File: src/rtl/i_ddr_align_ctrl.sv
// Word-alignment controller behind an I_DDR input register.
// Gathers 2-bit DDR samples into a history register. During training it
// bit-slips a word window until TRAIN_PATTERN is seen LOCK_COUNT times in a
// row. Once locked, it presents one aligned word per word period with a
// single-cycle WORD_VALID strobe.
module i_ddr_align_ctrl #(
    parameter int unsigned           WORD_WIDTH    = 8,
    parameter logic [WORD_WIDTH-1:0] TRAIN_PATTERN = 8'hA5,
    parameter int unsigned           LOCK_COUNT    = 4,
    parameter int unsigned           MAX_ATTEMPTS  = 16
) (
    input  logic                          C,
    input  logic                          R,
    input  logic                          START,
    input  logic [1:0]                    DDR_Q,
    output logic                          DDR_E,
    output logic [WORD_WIDTH-1:0]         WORD,
    output logic                          WORD_VALID,
    output logic                          LOCKED,
    output logic                          ERROR,
    output logic [$clog2(WORD_WIDTH)-1:0] SLIP
);

    localparam int unsigned HALF = WORD_WIDTH / 2;
    localparam int unsigned SW   = $clog2(WORD_WIDTH);
    localparam int unsigned BW   = (HALF > 1) ? $clog2(HALF) : 1;

    localparam logic [BW-1:0] BEAT_LAST = BW'(HALF - 1);
    localparam logic [SW-1:0] SLIP_LAST = SW'(WORD_WIDTH - 1);
    localparam logic [3:0]    LOCK_N    = 4'(LOCK_COUNT);
    localparam logic [7:0]    ATTEMPT_N = 8'(MAX_ATTEMPTS);

    typedef enum logic [2:0] {
        S_IDLE,
        S_SEARCH,
        S_CHECK,
        S_LOCKED,
        S_FAIL
    } state_t;

    state_t                  state;
    logic [BW-1:0]           beat;
    logic [2*WORD_WIDTH-1:0] hist;
    logic [3:0]              match_cnt;
    logic [7:0]              attempt_cnt;

    logic [WORD_WIDTH-1:0]   cand;
    logic                    boundary;
    logic                    is_match;
    logic [SW-1:0]           slip_inc;
    logic [3:0]              match_nxt;
    logic [7:0]              attempt_nxt;

    // Candidate word from the current window offset, plus next-value helpers.
    always_comb begin
        cand        = hist[SLIP +: WORD_WIDTH];
        boundary    = DDR_E && (beat == BEAT_LAST);
        is_match    = (cand == TRAIN_PATTERN);
        slip_inc    = (SLIP == SLIP_LAST) ? '0 : SLIP + 1'b1;
        match_nxt   = match_cnt + 4'd1;
        attempt_nxt = attempt_cnt + 8'd1;
    end

    // Capture, beat counting and training/lock state machine with registered outputs.
    always_ff @(posedge C or negedge R) begin
        if (!R) begin
            state       <= S_IDLE;
            DDR_E       <= 1'b0;
            WORD        <= '0;
            WORD_VALID  <= 1'b0;
            LOCKED      <= 1'b0;
            ERROR       <= 1'b0;
            SLIP        <= '0;
            beat        <= '0;
            hist        <= '0;
            match_cnt   <= '0;
            attempt_cnt <= '0;
        end else begin
            WORD_VALID <= 1'b0;

            if (DDR_E) begin
                hist <= {hist[2*WORD_WIDTH-3:0], DDR_Q[1], DDR_Q[0]};
                beat <= (beat == BEAT_LAST) ? '0 : beat + 1'b1;
            end

            if (START) begin
                // START overrides any boundary decision; hist keeps shifting.
                state       <= S_SEARCH;
                DDR_E       <= 1'b1;
                LOCKED      <= 1'b0;
                ERROR       <= 1'b0;
                SLIP        <= '0;
                beat        <= '0;
                match_cnt   <= '0;
                attempt_cnt <= '0;
            end else if (boundary) begin
                case (state)
                    S_SEARCH: begin
                        if (is_match) begin
                            match_cnt <= 4'd1;
                            if (LOCK_N == 4'd1) begin
                                state  <= S_LOCKED;
                                LOCKED <= 1'b1;
                            end else begin
                                state <= S_CHECK;
                            end
                        end else begin
                            attempt_cnt <= attempt_nxt;
                            SLIP        <= slip_inc;
                            if (attempt_nxt >= ATTEMPT_N) begin
                                state <= S_FAIL;
                                ERROR <= 1'b1;
                            end
                        end
                    end
                    S_CHECK: begin
                        if (is_match) begin
                            match_cnt <= match_nxt;
                            if (match_nxt >= LOCK_N) begin
                                state  <= S_LOCKED;
                                LOCKED <= 1'b1;
                            end
                        end else begin
                            match_cnt   <= '0;
                            attempt_cnt <= attempt_nxt;
                            SLIP        <= slip_inc;
                            if (attempt_nxt >= ATTEMPT_N) begin
                                state <= S_FAIL;
                                ERROR <= 1'b1;
                            end else begin
                                state <= S_SEARCH;
                            end
                        end
                    end
                    S_LOCKED: begin
                        WORD       <= cand;
                        WORD_VALID <= 1'b1;
                    end
                    default: begin
                    end
                endcase
            end
        end
    end

endmodule

File: config.mk
export PLATFORM = ihp-sg13g2
export DESIGN_NAME = i_ddr_align_ctrl
export DESIGN_NICKNAME = d
export VERILOG_FILES = /design/src/rtl/i_ddr_align_ctrl.sv
export SDC_FILE = /design/constraint.sdc
export NUM_CORES = 1
export LEC_CHECK = 0
export ABC_AREA = 1
export BUFFER_PORTS_ARGS = -buffer_cell sg13g2_buf_2
export CORE_MARGIN = 22
export CORE_UTILIZATION = 54
export DETAILED_ROUTE_END_ITERATION = 8
export HOLD_SLACK_MARGIN = 0.08
export PLACE_DENSITY = 0.74
export SETUP_SLACK_MARGIN = 0.2
export SLEW_MARGIN = 0
export SYNTH_ARGS = -nofsm -noshare
export SYNTH_HDL_FRONTEND = slang
export SYNTH_SLANG_ARGS = --single-unit
export TNS_END_PERCENT = 10
File: constraint.sdc
create_clock -name C -period 1.2 [get_ports C]
set_input_delay 0.12 -clock C [delete_from_list [all_inputs] [get_ports C]]
set_output_delay 0.12 -clock C [all_outputs]
set_load 0.03 [all_outputs]
==> metrics, run 1 <==
final setup fails=21; Sw Ratio=27.7%; Pleak=190 nW; initial antenna violation count=0; Placed Area=5500 um2; Slew headroom=91.8%; Reg-to-Reg Start=SLIP[0]; Yosys reg bits=47; Final Net Count=465; mean routed wirelength per cell=18.3 um; post-route insts no fill=464; vias in the first global route=2487; fin. max-slew vios=0; leading area contributor after synthesis=dfrbpq_1; Max Freq=0.649 GHz; sequential power share=52.5%; Synth Warn #=1; core area=8490 um2; CP bufs+invs=11; startpoint types=register; VDD IR-drop max=5600 uV; Synth Area per Inst=14.5 um2; ANT nets after route=0; Pint=0.00333 W; die height=138 um; DP Cell Count=429; Crit path depth=17; RR Endpoint=WORD[1]; share of layout cells above drive strength 1=20.7%; root buffer cell=buf_4; Clock power frac=14.3%; drt via density=5.29; kind of critical path=register to register; min cycle time layout=1.54 ns; drt total wl=8490 um; total track usage=6.38%; clock slew at reported path FFs=0.04 ns; total power=0.00461 W; design area=5980 um2; failing checks=negative setup slack; GR Util Metal3=10.4%; synthesized instance count=328; Crit path top cell by count=buf_1; tap cell count=0; GPL Wtd Cong=0.505; Area contributors post-synth=dfrbpq_1 (48%), nand2_1 (11%), nand3_1 (6.9%); DPL Wire Length=6420 um; DRC violations left=0; Worst Path Max Fanout=6; TritonCTS clock tree=built; sequential-to-total area share from yosys stat=48.3%; CTS Buf Count=9; Ant. Diodes=0; gr busiest metal=Metal2; DRC violation total after the first TritonRoute iteration=94; status=finished, violations left; number of port buffers=19; Crit-path slowest cell=dfrbpq_2; Reg2Reg Depth=17; GRT overflow=0; Vias=2455; clk_skew=0.00687 ns; type of destination of the critical path=register; P&R area growth vs syn=25.6%; Syn Nets=333; clock sinks=47; critical path's top delay family=buffers and inverters; die area=19000 um2; slowest stage delay, CP=0.25 ns; largest net degree at the start of global routing=9; first-pass GRT wire length=14000 um; Comb power frac=33.1%; row count=24; Commonest cells post-synth=nand2_1 (73), dfrbpq_1 (47), nand3_1 (36), nor2_1 (36), inv_1 (35); worst path required time=1.31 ns; Metal2 Track Usage GR=15.6%; CP cell instances=buf_8 -> nand2_2 -> nand3_1 -> nand2_1 -> nand2_2 -> nand2_2 -> buf_1 -> buf_1 -> buf_1 -> buf_1 -> buf_1 -> buf_1 -> buf_1 -> buf_1 -> buf_1 -> buf_1 -> a21oi_1; Arr. time, crit path=1.66 ns; FF-to-FF setup slack=-0.34 ns; I/O pin count=20; final-report hold violation count=0; most common cell in the netlist=nand2_1; PD cells=771 nW/um2; Clock Tree Buf Depth=2; Setup TNS Final=-4.61 ns; synth unique cells=25; pins over their fanout limit=0; synthesized area=4760 um2; H-tree depth=3; Synth top area share=48.3%; maxcap violations=0; unrepaired setup endpoints after global routing=true; Synth Flop Type=dfrbpq_1; Worst Setup Slack, final=-0.341 ns; Net Sw Power=0.00128 W; worst-skew pair later-pin latency=0.23 ns; fin crit share=128%; Initial Utilization=56.1%; Metal4 Use GR=0.146%; Least-Margin Pin Slew=0.205 ns; Hold Path Class=primary input to asynchronous set/reset pin; Die W=138 um; drt pass-1 iters=4
## cell families (layout without fill, tap and decap cells)
kind of cell	Yosys count	in the layout	share of synthesized area [%]
buffers and inverters	48	184	8.91
multiplexers	5	5	1.90
XOR/XNOR	4	4	1.22
AO/OA/AOI/OAI	41	41	7.81
AND/OR/NAND/NOR	183	183	31.8
flip-flops	47	47	48.3
## cells in the final DEF, fill, tap and decap left out, types with 3 or more instances in the layout
| cell type | netlist | layout |
|---|---|---|
| nor2_2 | 7 | 10 |
| dfrbpq_2 | 0 | 3 |
| nor2b_1 | 4 | 3 |
| nor3_2 | 1 | 3 |
| inv_1 | 35 | 34 |
| buf_1 | 4 | 99 |
| nand2b_1 | 3 | 3 |
| dfrbpq_1 | 47 | 44 |
| nand4_1 | 3 | 3 |
| xnor2_1 | 4 | 4 |
| mux2_1 | 5 | 5 |
| nand2_2 | 13 | 26 |
| o21ai_1 | 16 | 16 |
| buf_4 | 2 | 11 |
| nand3_1 | 36 | 36 |
| buf_2 | 1 | 28 |
| nor2_1 | 36 | 33 |
| a21oi_1 | 25 | 22 |
| a21oi_2 | 0 | 3 |
| nand2_1 | 73 | 60 |
| nor3_1 | 5 | 3 |
| buf_8 | 2 | 6 |
## stage by stage
stage	worst slack (ns)	utilization [%]	hold WS, ns
after CTS	-0.230	69.2	0.0948
final	-0.341	70.5	0.100
after detailed placement	-0.255	64.8	0.285
after global placement	-0.192	64.8	0.283
after global routing	-0.440	70.5	0.0860
after floorplan	-0.134	-	0.217
## repair_timing
action                                 in CTS  in global routing
setup endpoints to repair                  24                 30
setup buffers                              12                  6
hold buffers                                2                  0
endpoints found under the hold margin       2                  0
pin swaps                                  14                 14
gates resized for setup                    20                 15
gates cloned                                0                  0
## worst max path at each step
| stage | startpoint | to | slack, ns |
|---|---|---|---|
| 2_1_floorplan | SLIP[0] | match_cnt[2] | -0.13 |
| 3_3_place_gp | SLIP[0] | state[0] | -0.19 |
| 3_5_place_dp | SLIP[0] | state[0] | -0.26 |
| 4_1_cts | SLIP[0] | state[1] | -0.23 |
| 5_1_grt | SLIP[0] | WORD[1] | -0.44 |
| 6_report | SLIP[0] | WORD[1] | -0.34 |
## worst reg2reg max path, stage delays in order (launching register included)
cell	delay (ns)
dfrbpq_2	0.25
buf_8	0.10
nand2_2	0.04
nand3_1	0.12
nand2_1	0.08
nand2_2	0.06
nand2_2	0.05
buf_1	0.07
buf_1	0.07
buf_1	0.07
buf_1	0.07
buf_1	0.07
buf_1	0.07
buf_1	0.07
buf_1	0.07
buf_1	0.07
buf_1	0.06
a21oi_1	0.05
## layout make-up
cell class	count	area, um2
fillers	428	2510
flip-flops and latches	47	2310
multi-input cells	233	2140
repair buffers	132	1140
inverters	37	223
clock buffers	14	167
clock inverters	1	5.44
## power groups by stage
stage / Clock (W) / Combinational [W] / Sequential, W
6_report: 0.000662 / 0.00153 / 0.00242
5_1_grt: 0.000748 / 0.00169 / 0.00244
4_1_cts: 0.000688 / 0.00143 / 0.00242
3_5_place_dp: 0 / 0.00127 / 0.00245
3_3_place_gp: 0 / 0.00125 / 0.00244
2_1_floorplan: 0 / 0.000919 / 0.00244
## layer usage
| metal | wire length (um) | vias to the layer above | part of all wire (%) |
|---|---|---|---|
| Metal4 | 330 | 0 | 3.9 |
| Metal5 | 0 | - | 0 |
| Metal1 | - | 1361 | - |
| Metal3 | 3660 | 51 | 43 |
| Metal2 | 4490 | 1043 | 53 |
## flip-flops by register name, indices dropped and copies added, names as in the netlist
register     cells
WORD_VALID       1
ERROR            1
state            3
match_cnt        4
hist            15
WORD             8
SLIP             3
LOCKED           1
beat             2
attempt_cnt      8
DDR_E            1
No activity file was read; power rests on OpenSTA's default activity.
==> inputs of run 2 (changes only) <==
CORE_UTILIZATION = 45   (was 54)
PLACE_DENSITY = 0.62   (was 0.74)
==> run 2 against run 1 <==
Against the previous run: fmax grew 2.4%; highest routed layer is now Metal5; die area rose by 13%; register-to-register slack improved by 0.04 ns; first-iteration DRC count shrank 20%; count of clock-buffer cells in the layout unchanged; critical path type unchanged; clock power is 0.9% higher; utilization down 14 points; worst setup slack gained 0.036 ns; final cell count shrank 3.4%; cell area shrank 1.9%; the flow still finishes with violations (negative setup slack); largest cell class unchanged; largest power group unchanged.
==> metrics, run 2 (synthesis gave the netlist of run 1 again) <==
tap cell count=0 (unchanged); pins over their fanout limit=0 (unchanged); clk_skew=0.00724 ns (was 0.00687 ns); worst path required time=1.30 ns (was 1.31 ns); Hold Path Class=primary input to asynchronous set/reset pin (unchanged); Die W=147 um (was 138 um); failing checks=negative setup slack (unchanged); startpoint types=register (unchanged); drt pass-1 iters=4 (unchanged); Metal4 WL=231 um (was 330 um); Ant. Diodes=0 (unchanged); drt via density=5.31 (was 5.29); Largest Register=hist (unchanged); Reg2Reg Depth=15 (was 17); Pleak=317 nW (was 190 nW); top flop regs=hist x15, WORD x8, attempt_cnt x8 (unchanged); Fill cells=604 (was 428); maxcap violations=0 (unchanged); DPL Wire Length=6060 um (was 6420 um); Worst Path Max Fanout=7 (was 6); die area=21600 um2 (was 19000 um2); total power=0.00456 W (was 0.00461 W); VDD IR-drop max=6540 uV (was 5600 uV); Clock Tree Buf Depth=2 (unchanged); Placed Area=5410 um2 (was 5500 um2); fin crit share=125% (was 128%); die height=147 um (was 138 um); wl on Metal2=4220 um (was 4490 um); root buffer cell=buf_4 (unchanged); hold_ws=0.0953 ns (was 0.100 ns); number of flip-flops in the largest register=15 (unchanged); ANT nets after route=0 (unchanged); most common cell after layout, fill and taps aside=buf_1 (unchanged); row count=27 (was 24); number of port buffers=19 (unchanged); design area=5870 um2 (was 5980 um2); total track usage=5.09% (was 6.38%); P&R area growth vs syn=23.2% (was 25.6%); Initial Utilization=45.4% (was 56.1%); Slew headroom=91.7% (was 91.8%); most frequent cells in the layout=buf_1 (82), nand2_1 (65), dfrbpq_1 (45) (was buf_1 (99), nand2_1 (60), dfrbpq_1 (44)); Vias=2381 (was 2455); drt total wl=7900 um (was 8490 um); Least-Margin Pin Slew=0.208 ns (was 0.205 ns); DRC violations left=0 (unchanged); min cycle time layout=1.50 ns (was 1.54 ns); clock sinks=47 (unchanged); CTS Buf Count=9 (unchanged); final setup fails=20 (was 21); TritonCTS clock tree=built (unchanged); initial antenna violation count=0 (unchanged); clock slew at reported path FFs=0.05 ns (was 0.04 ns); unrepaired setup endpoints after global routing=true (unchanged); share of layout cells above drive strength 1=19.9% (was 20.7%); final-report hold violation count=0 (unchanged); GRT overflow=0 (unchanged); PD cells=776 nW/um2 (was 771 nW/um2); Arr. time, crit path=1.61 ns (was 1.66 ns); Max Freq=0.665 GHz (was 0.649 GHz); mean routed wirelength per cell=17.6 um (was 18.3 um); GPL Wtd Cong=0.498 (was 0.505); fin. max-slew vios=0 (unchanged); status=finished, violations left (unchanged); kind of critical path=register to register (unchanged); Final Net Count=449 (was 465); Reg-to-Reg Start=SLIP[0] (unchanged); worst-skew pair later-pin latency=0.23 ns (about the same); H-tree depth=3 (unchanged); first-pass GRT wire length=12600 um (was 14000 um); DRC violation total after the first TritonRoute iteration=75 (was 94); largest net degree at the start of global routing=9 (unchanged); Metal3 wire len=3420 um (was 3660 um); I/O pin count=20 (unchanged); FF-to-FF setup slack=-0.30 ns (was -0.34 ns); type of destination of the critical path=register (unchanged); core area=10500 um2 (was 8490 um2); RR Endpoint=SLIP[1] (was WORD[1]); Worst Setup Slack, final=-0.305 ns (was -0.341 ns); vias in the first global route=2354 (was 2487)
[run 2: critical path, stage by stage (launching register included)]
cell,delay [ns]
dfrbpq_2,0.27
inv_8,0.05
buf_16,0.08
nand2_2,0.03
nand3_1,0.10
buf_1,0.10
a21oi_2,0.08
nor2_2,0.05
nand2_1,0.04
nor2_2,0.04
nand3_1,0.07
nand2_2,0.13
buf_1,0.11
nor2_2,0.08
nor2_2,0.06
nor3_2,0.09
[run 2: what timing repair did]
action                                  in CTS  in global routing
setup buffers                                2                 12
endpoints found under the setup margin      20                 34
hold buffers                                 3                  0
resized for setup                            0                 27
pin swaps                                    6                 19
hold endpoints to repair                     3                  0
[run 2: routing by layer]
metal   up-vias  track usage [%]  part of all wire (%)
Metal5        -                0                  0.42
Metal4        2                0                   2.9
Metal3       39             8.00                    43
Metal2     1009             12.9                    53
Metal1     1331                -                     -
[run 2: worst max-delay path by stage]
stage | startpoint | end | slack, ns | cells past startpoint
floorplan | SLIP[0] | match_cnt[2] | -0.13 | 16
global placement | SLIP[0] | match_cnt[2] | -0.18 | 15
detailed placement | SLIP[0] | attempt_cnt[3] | -0.22 | 13
CTS | SLIP[0] | attempt_cnt[3] | -0.22 | 13
global route | SLIP[0] | attempt_cnt[3] | -0.38 | 13
finish | SLIP[0] | SLIP[1] | -0.30 | 15
[run 2: area by class of cell]
type / instances / area [um2] / share of cell area, %
repair buffers: 116 / 1060 / 18.1
clock buffers: 14 / 167 / 2.84
inverters: 37 / 223 / 3.80
clock inverters: 1 / 5.44 / 0.0927
multi-input cells: 233 / 2110 / 35.9
flip-flops and latches: 47 / 2310 / 39.3
[run 2: metrics by stage]
stage / utilization [%] / TNS (ns) / instances / setup WS (ns)
after floorplan: - / -1.53 / 328 / -0.134
after global placement: 51.6 / -2.77 / 416 / -0.183
after CTS: 53.8 / -3.72 / 436 / -0.225
after global routing: 56.0 / -7.10 / 448 / -0.384
after detailed placement: 51.6 / -3.27 / 416 / -0.222
final: 56.0 / -4.99 / 448 / -0.305
[run 2: power breakdown]
| part | internal, W | switching, W |
|---|---|---|
| Clock | 0.000325 | 0.000343 |
| Sequential | 0.00232 | 0.000104 |
| Combinational | 0.000685 | 0.000785 |
| Total | 0.00333 | 0.00123 |
==> inputs of run 3 (changes only) <==
CELL_PAD_IN_SITES_DETAIL_PLACEMENT = 0   (was unset)
CELL_PAD_IN_SITES_GLOBAL_PLACEMENT = 2   (was unset)
CORE_UTILIZATION = 42   (was 45)
PLACE_DENSITY = 0.83   (was 0.62)
clock period = 1.74 ns   (was 1.2 ns; I/O delays follow)
==> run 3 against run 2 <==
Against the previous run: the flow now finishes without violations; hold slack gained 0.0056 ns; die area rose by 5.0%; wire length shrank 2.8%; sequential power decreased by 31%; worst setup slack better by 0.60 ns.
==> metrics, run 3 (synthesis gave the netlist of run 1 again) <==
CTS Hold Bufs=0 (was 3); post-route insts no fill=380 (was 448); fin crit share=82.8% (was 125%); Worst Setup Slack, final=0.300 ns (was -0.305 ns); number of port buffers=19 (unchanged); most frequent cells in the layout=nand2_1 (60), dfrbpq_1 (45), inv_1 (36), nor2_1 (36), nand3_1 (36) (was buf_1 (82), nand2_1 (65), dfrbpq_1 (45)); Initial Utilization=44.0% (was 45.4%); core area=10800 um2 (was 10500 um2); die height=151 um (was 147 um); Least-Margin Pin Slew=0.225 ns (was 0.208 ns); die area=22700 um2 (was 21600 um2); ANT nets after route=0 (unchanged); Worst Path Max Fanout=8 (was 7); type of destination of the critical path=register (unchanged); DP Cell Count=361 (was 416); Hold EP=hist[1]; Arr. time, crit path=1.55 ns (was 1.61 ns); pins over their fanout limit=0 (unchanged); Final Net Count=386 (was 449); root buffer cell=buf_4 (unchanged); Reg-to-Reg Start=SLIP[0] (unchanged); pre-CTS setup slack=0.163 ns (was -0.222 ns); CTS Buf Count=9 (unchanged); most common cell after layout, fill and taps aside=nand2_1 (was buf_1); largest net degree at the start of global routing=9 (unchanged); PD cells=557 nW/um2 (was 776 nW/um2); GRT overflow=0 (unchanged); drt pass-1 iters=4 (unchanged); clock slew at reported path FFs=0.05 ns (about the same); first-pass GRT wire length=12700 um (was 12600 um); Slew headroom=91.0% (was 91.7%); I/O pin count=20 (unchanged); Largest Register=hist (unchanged); mean routed wirelength per cell=20.2 um (was 17.6 um); VDD IR-drop max=5820 uV (was 6540 uV); P&R area growth vs syn=10.1% (was 23.2%); Vias=2108 (was 2381); FF-to-FF setup slack=0.30 ns (was -0.30 ns); Pleak=369 nW (was 317 nW); Hold Path Class=primary input to register (was primary input to asynchronous set/reset pin); DRC violation total after the first TritonRoute iteration=100 (was 75); drt total wl=7680 um (was 7900 um); Reg2Reg Depth=15 (unchanged); worst path required time=1.85 ns (was 1.30 ns); kind of critical path=register to register (unchanged); vias in the first global route=2223 (was 2354); final setup fails=0 (was 20); tap cell count=0 (unchanged); TritonCTS clock tree=built (unchanged); clk_skew=0.00470 ns (was 0.00724 ns); drt via density=5.55 (was 5.31); Setup TNS Final=0 ns (was -4.99 ns); hold path start=DDR_Q[1]; H-tree depth=3 (unchanged); number of flip-flops in the largest register=15 (unchanged); final-report hold violation count=0 (unchanged); maxcap violations=0 (unchanged); unrepaired setup endpoints after global routing=true (unchanged); fin. max-slew vios=0 (unchanged); status=finished, final reports clean (was finished, violations left); Fill cells=660 (was 604); Max Freq=0.694 GHz (was 0.665 GHz); WHS Path Cells=3; DPL Wire Length=5980 um (was 6060 um); initial antenna violation count=0 (unchanged); top flop regs=hist x15, WORD x8, attempt_cnt x8 (unchanged); DRC violations left=0 (unchanged); share of layout cells above drive strength 1=19.7% (was 19.9%); RR Endpoint=match_cnt[3] (was SLIP[1]); Clock Tree Buf Depth=2 (unchanged); Die W=151 um (was 147 um); Ant. Diodes=0 (unchanged); total track usage=5.02% (was 5.09%); GPL Wtd Cong=0.469 (was 0.498); min cycle time layout=1.44 ns (was 1.50 ns); startpoint types=register (unchanged); clock sinks=47 (unchanged); row count=27 (unchanged); worst-skew pair later-pin latency=0.23 ns (about the same)
## run 3: cell types whose count changed in the layout (fill, tap and decap cells not counted), moves of 4 or more
| cell | change |
|---|---|
| buf_1 | -57 |
| nand2_1 | -5 |
| nand2_2 | +5 |
| nor2_1 | +5 |
| nor2_2 | -5 |
| buf_2 | -4 |
## run 3: per-stage QoR
| step | total power, W | hold WS [ns] | util (%) | cell area, um2 |
|---|---|---|---|---|
| global route | 0.00309 | 0.0830 | 48.4 | 5250 |
| finish | 0.00292 | 0.101 | 48.4 | 5250 |
| global placement | 0.00237 | 0.286 | 45.4 | 4920 |
| CTS | 0.00281 | 0.0927 | 46.7 | 5050 |
| floorplan | 0.00231 | 0.271 | - | 4760 |
| detailed placement | 0.00237 | 0.291 | 45.4 | 4920 |
## run 3: area by class of cell
cell class / instances / area, um2 / share of cell area (%)
Clock buffer: 9 / 131 / 2.49
Inverter: 37 / 220 / 4.19
Multi-Input combinational cell: 233 / 2080 / 39.7
Clock inverter: 1 / 5.44 / 0.104
Timing Repair Buffer: 53 / 499 / 9.51
Sequential cell: 47 / 2310 / 44.0
## run 3: layer usage
layer	routed length [um]	GRT usage, %	vias to the layer above
Metal2	3790	11.4	906
Metal3	3830	8.97	13
Metal5	0	0	-
Metal1	-	-	1189
Metal4	56	0	0
## run 3: worst max-delay path: stages, from the launching register on
cell and delay, ns:
dfrbpq_2 0.25, inv_8 0.04, buf_8 0.08, nand2_1 0.05
nand3_1 0.10, nand2_1 0.07, nand2_2 0.05, nand2_2 0.04
nand2_2 0.05, nor2_2 0.07, nand2_2 0.09, nand2_2 0.07
nor2_2 0.04, nor2_2 0.14, nand3_1 0.11, o21ai_1 0.05
## run 3: timing repair
action / 4_1_cts / 5_1_grt
setup endpoints to repair: 12 / 19
endpoints found under the hold margin: 0 / 0
pin swaps: 0 / 14
resized for setup: 2 / 27
setup buffers: 0 / 9
## run 3: report_power, final
group,internal (W),switching [W]
combinational,0.000340,0.000486
sequential,0.00160,0.0000680
clock,0.000192,0.000240
total,0.00213,0.000794
## run 3: worst max-delay path by stage
stage             from      endpoint  slack, ns  cells past startpoint
6_report       SLIP[0]  match_cnt[3]       0.30                     15
5_1_grt        SLIP[0]  match_cnt[1]       0.15                     13
4_1_cts        SLIP[0]  match_cnt[3]       0.24                     15
3_5_place_dp   SLIP[0]  match_cnt[3]       0.16                     13
3_3_place_gp   SLIP[0]       SLIP[2]       0.17                     12
2_1_floorplan  SLIP[0]  match_cnt[2]       0.33                     16
